[config.mk]
export PLATFORM = ihp-sg13g2
export DESIGN_NAME = wb_arbiter
export DESIGN_NICKNAME = d
export VERILOG_FILES = /design/src/rtl/wb_pkg.sv /design/src/rtl/arb_rr_pick.sv /design/src/rtl/wb_arbiter.sv
export SDC_FILE = /design/constraint.sdc
export NUM_CORES = 1
export LEC_CHECK = 0
export ABC_CLOCK_PERIOD_IN_PS = 2570
export BUFFER_PORTS_ARGS = -buffer_cell sg13g2_buf_4
export CORE_AREA = 22 22 85 88
export DETAILED_ROUTE_END_ITERATION = 12
export DIE_AREA = 0 0 107 110
export MAX_ROUTING_LAYER = Metal4
export PLACE_DENSITY = 0.62
export RECOVER_POWER = 100
export SYNTH_ARGS = -nofsm -noshare
export SYNTH_HDL_FRONTEND = slang
export SYNTH_SLANG_ARGS = --single-unit
[constraint.sdc]
create_clock -name clk_i -period 2.57 [get_ports clk_i]
set_input_delay 0.257 -clock clk_i [delete_from_list [all_inputs] [get_ports clk_i]]
set_output_delay 0.257 -clock clk_i [all_outputs]
set_load 0.01 [all_outputs]
[src/rtl/wb_pkg.sv]
// Shared Wishbone definitions: arbiter FSM states and default bus widths
// used by the arbiter and ctrl_async.
package wb_pkg;

    typedef enum logic {
        StIdle = 1'b0,
        StBusy = 1'b1
    } arb_state_e;

    localparam int WB_AW = 4;
    localparam int WB_DW = 8;

endpackage

[src/rtl/arb_rr_pick.sv]
// Combinational round-robin pick: first set request after `last`, wrapping mod N.
module arb_rr_pick #(
    parameter int N = 2
) (
    input  logic [N-1:0]         req,
    input  logic [$clog2(N)-1:0] last,
    output logic                 valid,
    output logic [$clog2(N)-1:0] idx
);

    localparam int IW = $clog2(N);

    logic [IW-1:0] cand;

    // NOTE: every output of a combinational block gets a default first;
    // a path that leaves one unassigned would infer a latch.
    always_comb begin
        valid = 1'b0;
        idx   = '0;
        cand  = '0;
        // Walk from the farthest candidate to the nearest, so the last hit
        // (the one closest after `last`) is the one kept.
        for (int i = N; i >= 1; i--) begin
            cand = IW'((int'(last) + i) % N);
            if (req[cand]) begin
                valid = 1'b1;
                idx   = cand;
            end
        end
    end

endmodule

[src/rtl/wb_arbiter.sv]
// Round-robin arbiter sharing one Wishbone B4 peripheral among N controllers,
// with a watchdog that errors out a transaction whose peripheral never acks.
module wb_arbiter
    import wb_pkg::*;
#(
    parameter int N       = 2,
    parameter int AW      = WB_AW,
    parameter int DW      = WB_DW,
    parameter int TIMEOUT = 16
) (
    input  logic            clk_i,
    input  logic            rst_ni,
    input  logic [N-1:0]    ctrl_stb_i,
    input  logic [N-1:0]    ctrl_we_i,
    input  logic [N*AW-1:0] ctrl_adr_i,
    input  logic [N*DW-1:0] ctrl_dat_i,
    output logic [DW-1:0]   ctrl_dat_o,
    output logic [N-1:0]    ctrl_ack_o,
    output logic [N-1:0]    ctrl_err_o,
    output logic            wb_we_o,
    output logic [AW-1:0]   wb_adr_o,
    output logic [DW-1:0]   wb_dat_o,
    output logic            wb_stb_o,
    input  logic [DW-1:0]   wb_dat_i,
    input  logic            wb_ack_i
);

    localparam int GW = $clog2(N);
    localparam int CW = $clog2(TIMEOUT);

    arb_state_e    state_q, state_d;
    logic [GW-1:0] grant_q, grant_d;
    logic [GW-1:0] last_q, last_d;
    logic [CW-1:0] cnt_q, cnt_d;
    logic          pick_valid;
    logic [GW-1:0] pick_idx;

    logic [AW-1:0] adr_a [N];
    logic [DW-1:0] dat_a [N];

    for (genvar k = 0; k < N; k++) begin : g_unpack
        assign adr_a[k] = ctrl_adr_i[k*AW +: AW];
        assign dat_a[k] = ctrl_dat_i[k*DW +: DW];
    end

    arb_rr_pick #(.N(N)) u_pick (
        .req   (ctrl_stb_i),
        .last  (last_q),
        .valid (pick_valid),
        .idx   (pick_idx)
    );

    // NOTE: state registers use non-blocking assignments so every flop
    // samples its pre-edge value, independent of statement order.
    always_ff @(posedge clk_i or negedge rst_ni) begin
        if (!rst_ni) begin
            state_q <= StIdle;
            grant_q <= '0;
            last_q  <= GW'(N - 1);
            cnt_q   <= '0;
        end else begin
            state_q <= state_d;
            grant_q <= grant_d;
            last_q  <= last_d;
            cnt_q   <= cnt_d;
        end
    end

    always_comb begin
        state_d    = state_q;
        grant_d    = grant_q;
        last_d     = last_q;
        cnt_d      = cnt_q;
        ctrl_dat_o = '0;
        ctrl_ack_o = '0;
        ctrl_err_o = '0;
        wb_we_o    = 1'b0;
        wb_adr_o   = '0;
        wb_dat_o   = '0;
        wb_stb_o   = 1'b0;

        case (state_q)
            StIdle: begin
                if (pick_valid) begin
                    grant_d = pick_idx;
                    last_d  = pick_idx;
                    cnt_d   = '0;
                    state_d = StBusy;
                end
            end
            StBusy: begin
                wb_we_o  = ctrl_we_i[grant_q];
                wb_adr_o = adr_a[grant_q];
                wb_dat_o = dat_a[grant_q];
                wb_stb_o = ctrl_stb_i[grant_q];
                // Ack beats timeout beats abort; the counter only advances
                // while the transaction stays open, so it never wraps.
                if (wb_ack_i) begin
                    ctrl_ack_o[grant_q] = 1'b1;
                    ctrl_dat_o          = wb_dat_i;
                    state_d             = StIdle;
                end else if (cnt_q == CW'(TIMEOUT - 1)) begin
                    ctrl_err_o[grant_q] = 1'b1;
                    ctrl_dat_o          = '1;
                    state_d             = StIdle;
                end else if (!ctrl_stb_i[grant_q]) begin
                    state_d = StIdle;
                end else begin
                    cnt_d = cnt_q + CW'(1);
                end
            end
            default: state_d = StIdle;
        endcase
    end

endmodule

==> impl_metrics.xml, run 1 <==
<?xml version="1.0" encoding="UTF-8"?>
<metrics>
  <group name="cells_and_area">
    <metric name="insertedDiodeCount" unit="">0</metric>
    <metric name="postLayoutCoreUtil" unit="%">51.3</metric>
    <metric name="final_cell_mix" unit="">39 x sg13g2_buf_4, 29 x sg13g2_nand2_1, 19 x sg13g2_buf_1</metric>
    <metric name="number_of_nets_in_the_finished_design" unit="">209</metric>
    <metric name="layout_commonest_cell" unit="">sg13g2_buf_4</metric>
    <metric name="postLayoutCellArea" unit="um^2">2070</metric>
    <metric name="syn_to_final_growth" unit="%">72.0</metric>
    <metric name="drive_gt1_share" unit="%">24.9</metric>
  </group>
  <group name="sta">
    <metric name="worstMarginPinSlew" unit="ps">205</metric>
    <metric name="fin_crit_sh" unit="%">65.5</metric>
    <metric name="tns" unit="ps">0</metric>
    <metric name="rsz0062_at_grt" unit="">false</metric>
    <metric name="report.final.hold_viol_count" unit="">0</metric>
    <metric name="skew" unit="ps">3.83</metric>
    <metric name="maxSlewViolCount" unit="">0</metric>
    <metric name="achievable-frequency" unit="MHz">594</metric>
    <metric name="relSlewSlack" unit="%">91.8</metric>
    <metric name="setup_viol" unit="">0</metric>
    <metric name="min_period" unit="ps">1680</metric>
    <metric name="drv_fanout" unit="">0</metric>
  </group>
  <group name="floorplanning">
    <metric name="initial_core_util" unit="%">29.8</metric>
    <metric name="floorplan.rows" unit="">17</metric>
    <metric name="floorplan.io_pins" unit="">65</metric>
    <metric name="floorplan.die_area" unit="um^2">11800</metric>
    <metric name="tap_cells" unit="">0</metric>
    <metric name="floorplan.core_area" unit="um^2">4040</metric>
    <metric name="die_w" unit="um">107</metric>
    <metric name="fp.dieH" unit="um">110</metric>
  </group>
  <group name="setup_path">
    <metric name="crit_required" unit="ps">2310</metric>
    <metric name="critical_path.reg2reg.startpoint" unit="">state_q</metric>
    <metric name="critical_path.cell_chain" unit="">buf_1 -&gt; nor2b_1 -&gt; nor2b_1 -&gt; buf_1 -&gt; a21o_1 -&gt; dlygate4sd2_1</metric>
    <metric name="worst_setup_path_end_kind" unit="">output port</metric>
    <metric name="timing_worst_setup_path_type" unit="">reg -&gt; out</metric>
    <metric name="crit-reg2reg-capture" unit="">cnt_q[2]</metric>
    <metric name="critical_path_peak_fanout" unit="">8</metric>
    <metric name="r2r_slack" unit="ps">1500</metric>
    <metric name="critPathMaxStageDelay" unit="ps">240</metric>
    <metric name="crit_path_start_kind" unit="">flip-flop</metric>
    <metric name="critPathBufInv" unit="">3</metric>
    <metric name="worst_ep_arrival_time" unit="ps">1430</metric>
    <metric name="timing.critical_path.slowest_stage_cell" unit="">sg13g2_nor2b_1</metric>
    <metric name="r2r_cells" unit="">4</metric>
    <metric name="critical_path.top_delay_family" unit="">buffers and inverters</metric>
  </group>
  <group name="clocking">
    <metric name="clock_transition_at_path_regs" unit="ps">50</metric>
    <metric name="ctsHtreeMaxLevel" unit="">1</metric>
    <metric name="cts.repair.resized" unit="">0</metric>
    <metric name="cts_buffers" unit="">3</metric>
    <metric name="tritoncts_clock_tree" unit="">done</metric>
    <metric name="buffer_cell_driving_the_clock_tree_root" unit="">sg13g2_buf_2</metric>
    <metric name="cts.path.max_buffers" unit="">2</metric>
    <metric name="cts_sinks" unit="">7</metric>
    <metric name="clk_latency" unit="ps">150</metric>
    <metric name="hold_buffers" unit="">0</metric>
    <metric name="post-cts-setup-buffers" unit="">0</metric>
  </group>
  <group name="pwr">
    <metric name="p_leak" unit="nW">135</metric>
    <metric name="cellPowerDensity" unit="nW/um^2">282</metric>
    <metric name="vdd_ir_drop_max" unit="mV">1.76</metric>
  </group>
  <group name="worst_hold_path">
    <metric name="holdPathEnd" unit="">grant_q</metric>
    <metric name="min_delay_path_depth" unit="">3</metric>
    <metric name="timing.hold.worst.class" unit="">in -&gt; reg</metric>
    <metric name="hold_path_startpoint" unit="">ctrl_stb_i[1]</metric>
  </group>
  <group name="global_routing">
    <metric name="grt_antenna_before_repair" unit="">0</metric>
    <metric name="pin_count_of_the_biggest_net_entering_global_routing" unit="">9</metric>
    <metric name="global_route_wire_length_before_repair" unit="um">6670</metric>
    <metric name="overflow" unit="">0</metric>
    <metric name="grt_pass1_vias" unit="">915</metric>
    <metric name="grt_usage" unit="%">7.43</metric>
  </group>
  <group name="routing">
    <metric name="detail_route.wirelength.metal2" unit="um">2680</metric>
    <metric name="metal4RoutedLength" unit="um">60</metric>
    <metric name="ant_nets" unit="">0</metric>
    <metric name="initialDrtViolationCount" unit="">39</metric>
    <metric name="wirelength" unit="um">4450</metric>
    <metric name="routed-wl-metal3" unit="um">1710</metric>
    <metric name="dr_total_vias" unit="">894</metric>
    <metric name="detail_route.first_pass.iterations" unit="">4</metric>
    <metric name="route.detailed.vias_per_inst" unit="">5.29</metric>
    <metric name="drc" unit="">0</metric>
    <metric name="avgRoutedWirePerCell" unit="um">26.3</metric>
  </group>
  <group name="place">
    <metric name="detailedPlacementHpwl" unit="um">3940</metric>
    <metric name="routabilityCongestion" unit="">0.732</metric>
    <metric name="port-buffer-count" unit="">64</metric>
    <metric name="post_dp_cell_area" unit="um^2">2120</metric>
  </group>
  <group name="yosys">
    <metric name="syn_nets" unit="">137</metric>
    <metric name="yosys_warnings" unit="">1</metric>
    <metric name="synth_cell_types" unit="">24</metric>
    <metric name="area_of_the_mapped_netlist" unit="um^2">1200</metric>
    <metric name="synth.ff_latch_count" unit="">7</metric>
    <metric name="synth_area_per_cell" unit="um^2">12.3</metric>
    <metric name="netlist_instances" unit="">98</metric>
    <metric name="synth_sequential_area_ratio" unit="%">28.5</metric>
  </group>
  <group name="flow_run">
    <metric name="drv.max_cap_violation_count" unit="">0</metric>
  </group>
  <group name="run_status">
    <metric name="result_of_the_run" unit="">complete, no violations</metric>
  </group>
</metrics>
area by class of cell:
| class | count | area (um^2) |
|---|---|---|
| repair buffers | 73 | 922 |
| clock buffers | 3 | 27.2 |
| flip-flops and latches | 7 | 343 |
| fillers | 255 | 1970 |
| multi-input cells | 81 | 753 |
| clock inverters | 1 | 5.44 |
| inverters | 4 | 21.8 |
registers in the layout (all words and copies together), names as in the netlist:
register  count
last_q        1
grant_q       1
cnt_q         4
state_q       1
how the worst max path moves through the flow:
| stage | start | endpoint | slack (ps) | cells after the start |
|---|---|---|---|---|
| 6_report | state_q | ctrl_dat_o[7] | 890 | 6 |
| 5_1_grt | state_q | ctrl_dat_o[7] | 770 | 6 |
| 4_1_cts | state_q | ctrl_dat_o[2] | 1100 | 6 |
| 3_5_place_dp | state_q | ctrl_dat_o[2] | 1270 | 6 |
| 3_3_place_gp | state_q | ctrl_dat_o[6] | 1320 | 6 |
| 2_1_floorplan | state_q | ctrl_err_o[0] | 1600 | 4 |
worst reg2reg max path: stages (launching register included):
cell and delay [ps]:
sg13g2_dfrbpq_1 220, sg13g2_buf_1 150, sg13g2_nor2b_1 240, sg13g2_nand3_1 160
sg13g2_a221oi_1 170
layer usage:
metal   up-vias  share of wire (%)  global-route usage [%]
Metal3       10                 38                    7.26
Metal5        -                  0                       -
Metal2      407                 60                    15.1
Metal4        0                1.3                       0
Metal1      477                  -                       -
where the power goes:
part | internal [mW] | switching, mW
clock | 0.0242 | 0.0235
combinational | 0.162 | 0.165
sequential | 0.187 | 0.0215
total | 0.374 | 0.210
kinds of logic after synthesis:
group	count (synthesis)	share of synthesized area [%]
simple gates	50	34.8
compound gates	29	25.3
buf+inv	10	8.28
flops	7	28.5
mux	2	3.16
Yosys cell counts:
| cell | n | share of area, % |
|---|---|---|
| sg13g2_and2_1 | 7 | 5.3 |
| sg13g2_nor2b_1 | 2 | 1.5 |
| sg13g2_nand3_1 | 2 | 1.5 |
| sg13g2_and4_1 | 1 | 1.2 |
| sg13g2_nor2_1 | 2 | 1.2 |
| sg13g2_nand3b_1 | 1 | 1.1 |
| sg13g2_a21oi_1 | 14 | 11 |
| sg13g2_a221oi_1 | 2 | 2.4 |
| sg13g2_nand2b_1 | 1 | 0.75 |
| sg13g2_mux2_1 | 1 | 1.5 |
| sg13g2_buf_8 | 2 | 3.9 |
| sg13g2_mux2_2 | 1 | 1.7 |
| sg13g2_o21ai_1 | 4 | 3.0 |
| sg13g2_inv_1 | 4 | 1.8 |
| sg13g2_buf_2 | 1 | 0.75 |
| sg13g2_a21o_1 | 8 | 8.4 |
| sg13g2_or2_1 | 1 | 0.75 |
| sg13g2_dfrbpq_1 | 7 | 28 |
| sg13g2_a22oi_1 | 1 | 0.90 |
| sg13g2_nand2_1 | 29 | 17 |
| sg13g2_and3_1 | 1 | 1.1 |
| sg13g2_nor2b_2 | 2 | 2.1 |
| sg13g2_nand4_1 | 1 | 0.90 |
| sg13g2_buf_1 | 3 | 1.8 |
through the flow:
stage | setup WS [ps] | power (mW) | cells | hold slack (ps)
global route | 772 | 0.630 | 169 | 288
global placement | 1320 | 0.574 | 165 | 291
floorplan | 1600 | 0.404 | 98 | 273
CTS | 1100 | 0.625 | 169 | 282
finish | 887 | 0.584 | 169 | 286
detailed placement | 1270 | 0.576 | 165 | 294
(Power assumes the default switching activity.)
==> run 2, diff against run 1 <==
--- a/config.mk
+++ b/config.mk
@@ -5,7 +5,7 @@
 export SDC_FILE = /design/constraint.sdc
 export NUM_CORES = 1
 export LEC_CHECK = 0
-export ABC_CLOCK_PERIOD_IN_PS = 2570
+export ABC_CLOCK_PERIOD_IN_PS = 1600
 export BUFFER_PORTS_ARGS = -buffer_cell sg13g2_buf_4
 export CORE_AREA = 22 22 85 88
 export DETAILED_ROUTE_END_ITERATION = 12
==> constraint.sdc (replaced) <==
create_clock -name clk_i -period 1.6 [get_ports clk_i]
set_input_delay 0.16 -clock clk_i [delete_from_list [all_inputs] [get_ports clk_i]]
set_output_delay 0.16 -clock clk_i [all_outputs]
set_load 0.01 [all_outputs]
==> run 2 against run 1 <==
Wire length fell by 0.67%. Flip-flop and latch count did not move. First-iteration DRC count fell by 13%. Critical path depth fell by 1. Final cell count fell by 0.59%. Critical path type unchanged. Largest cell class unchanged. Worst hold slack got worse by 100 ps. Sequential share of layout area fell by 0.17 points. Sequential power rose by 59%. Count of clock-buffer cells in the layout did not move. Non-clock buffer count fell by 1. Power rose by 62%. Global-route usage barely moved.
==> impl_metrics.xml, run 2 (synthesized netlist as in run 1, its figures left out) <==
<?xml version="1.0" encoding="UTF-8"?>
<metrics>
  <group name="routing">
    <metric name="drc" unit="">0</metric>
    <metric name="route.detailed.vias_per_inst" unit="">5.25</metric>
    <metric name="initialDrtViolationCount" unit="">34</metric>
    <metric name="top_signal_layer_used" unit="">Metal4</metric>
    <metric name="avgRoutedWirePerCell" unit="um">26.3</metric>
    <metric name="detail_route.wirelength.metal2" unit="um">2690</metric>
    <metric name="metal4RoutedLength" unit="um">18</metric>
    <metric name="detail_route.first_pass.iterations" unit="">4</metric>
    <metric name="wirelength" unit="um">4420</metric>
    <metric name="routed-wl-metal3" unit="um">1710</metric>
    <metric name="ant_nets" unit="">0</metric>
    <metric name="dr_total_vias" unit="">882</metric>
  </group>
  <group name="flow_run">
    <metric name="drv.max_cap_violation_count" unit="">0</metric>
  </group>
  <group name="sta">
    <metric name="drv_fanout" unit="">0</metric>
    <metric name="tns" unit="ps">0</metric>
    <metric name="relSlewSlack" unit="%">91.7</metric>
    <metric name="report.final.hold_viol_count" unit="">0</metric>
    <metric name="fin_crit_sh" unit="%">82.9</metric>
    <metric name="rsz0062_at_grt" unit="">false</metric>
    <metric name="min_period" unit="ps">1330</metric>
    <metric name="achievable-frequency" unit="MHz">754</metric>
    <metric name="skew" unit="ps">1.05</metric>
    <metric name="setup_viol" unit="">0</metric>
    <metric name="maxSlewViolCount" unit="">0</metric>
    <metric name="worstMarginPinSlew" unit="ps">208</metric>
  </group>
  <group name="setup_path">
    <metric name="critical_path_peak_fanout" unit="">8</metric>
    <metric name="worst_ep_arrival_time" unit="ps">1170</metric>
    <metric name="crit_required" unit="ps">1440</metric>
    <metric name="worst_setup_path_end_kind" unit="">output port</metric>
    <metric name="timing_worst_setup_path_type" unit="">reg -&gt; out</metric>
    <metric name="crit_path_start_kind" unit="">flip-flop</metric>
  </group>
  <group name="cells_and_area">
    <metric name="number_of_nets_in_the_finished_design" unit="">208</metric>
    <metric name="insertedDiodeCount" unit="">0</metric>
    <metric name="post_layout_nonfiller_instances" unit="">168</metric>
    <metric name="syn_to_final_growth" unit="%">73.8</metric>
    <metric name="final_cell_mix" unit="">43 x sg13g2_buf_4, 29 x sg13g2_nand2_1, 15 x sg13g2_dlygate4sd2_1</metric>
    <metric name="largest_reg_flops" unit="">4</metric>
    <metric name="layout_commonest_cell" unit="">sg13g2_buf_4</metric>
    <metric name="postLayoutCellArea" unit="um^2">2090</metric>
    <metric name="drive_gt1_share" unit="%">27.4</metric>
    <metric name="regMostFlops" unit="">cnt_q</metric>
  </group>
  <group name="clocking">
    <metric name="cts.repair.resized" unit="">0</metric>
    <metric name="cts_buffers" unit="">3</metric>
    <metric name="hold_buffers" unit="">0</metric>
    <metric name="tritoncts_clock_tree" unit="">done</metric>
    <metric name="clk_latency" unit="ps">160</metric>
    <metric name="clock_transition_at_path_regs" unit="ps">50</metric>
    <metric name="ctsHtreeMaxLevel" unit="">1</metric>
    <metric name="cts_sinks" unit="">7</metric>
    <metric name="cts.path.max_buffers" unit="">2</metric>
    <metric name="buffer_cell_driving_the_clock_tree_root" unit="">sg13g2_buf_2</metric>
    <metric name="post-cts-setup-buffers" unit="">0</metric>
  </group>
  <group name="pwr">
    <metric name="final_power" unit="mW">0.946</metric>
    <metric name="cellPowerDensity" unit="nW/um^2">452</metric>
    <metric name="vdd_ir_drop_max" unit="mV">3.02</metric>
    <metric name="p_leak" unit="nW">137</metric>
  </group>
  <group name="global_routing">
    <metric name="overflow" unit="">0</metric>
    <metric name="grt_usage" unit="%">7.38</metric>
    <metric name="grt_pass1_vias" unit="">895</metric>
    <metric name="grt_antenna_before_repair" unit="">0</metric>
    <metric name="global_route_wire_length_before_repair" unit="um">6520</metric>
    <metric name="pin_count_of_the_biggest_net_entering_global_routing" unit="">9</metric>
  </group>
  <group name="floorplanning">
    <metric name="initial_core_util" unit="%">29.8</metric>
    <metric name="floorplan.die_area" unit="um^2">11800</metric>
    <metric name="floorplan.core_area" unit="um^2">4040</metric>
    <metric name="tap_cells" unit="">0</metric>
    <metric name="floorplan.rows" unit="">17</metric>
    <metric name="fp.dieH" unit="um">110</metric>
    <metric name="die_w" unit="um">107</metric>
    <metric name="floorplan.io_pins" unit="">65</metric>
  </group>
  <group name="place">
    <metric name="detailedPlacementHpwl" unit="um">3920</metric>
    <metric name="post_dp_cell_area" unit="um^2">2110</metric>
    <metric name="port-buffer-count" unit="">64</metric>
    <metric name="routabilityCongestion" unit="">0.743</metric>
    <metric name="placedCellCount" unit="">164</metric>
  </group>
  <group name="worst_hold_path">
    <metric name="timing.hold.worst.class" unit="">in -&gt; reg</metric>
  </group>
  <group name="run_status">
    <metric name="result_of_the_run" unit="">complete, no violations</metric>
  </group>
</metrics>
run 2: final cells by class:
type | count | area, um^2
inverter | 4 | 21.8
multi-input combinational | 81 | 753
clock inverter | 1 | 5.44
fill | 242 | 1950
sequential | 7 | 343
timing repair buffer | 72 | 943
clock buffer | 3 | 27.2
run 2: critical path: stages, from the launching register on:
cell and delay, ps:
sg13g2_dfrbpq_1 220, sg13g2_nor2b_1 220, sg13g2_nor2b_1 190, sg13g2_buf_1 170, sg13g2_a21o_1 110, sg13g2_buf_1 100
run 2: final timing paths:
path / from / end / slack, ps / depth (start not counted)
min: ctrl_stb_i[1] / grant_q / 190 / 3
min in group asynchronous: rst_ni / last_q / 340 / 1
max in group asynchronous: rst_ni / cnt_q[1] / 1240 / 1
min reg2reg: last_q / grant_q / 300 / 2
max reg2reg: grant_q / cnt_q[1] / 540 / 4
max: state_q / ctrl_dat_o[6] / 270 / 5
run 2: through the flow:
step	util (%)	hold WS (ps)	setup slack, ps
floorplan	-	257	728
global placement	52.3	291	557
detailed placement	52.3	289	537
CTS	53.1	180	374
global route	51.8	200	149
finish	51.8	186	274
run 2: report_power, final:
| group | total [mW] | switching [mW] | internal (mW) |
|---|---|---|---|
| registers | 0.333 | 0.0320 | 0.301 |
| clock network | 0.0827 | 0.0437 | 0.0389 |
| logic | 0.531 | 0.265 | 0.266 |
run 2: per-layer routing:
layer   vias up  track usage [%]
Metal1      477                -
Metal4        0                0
Metal5        -                -
Metal2      395             14.8
Metal3       10             7.32
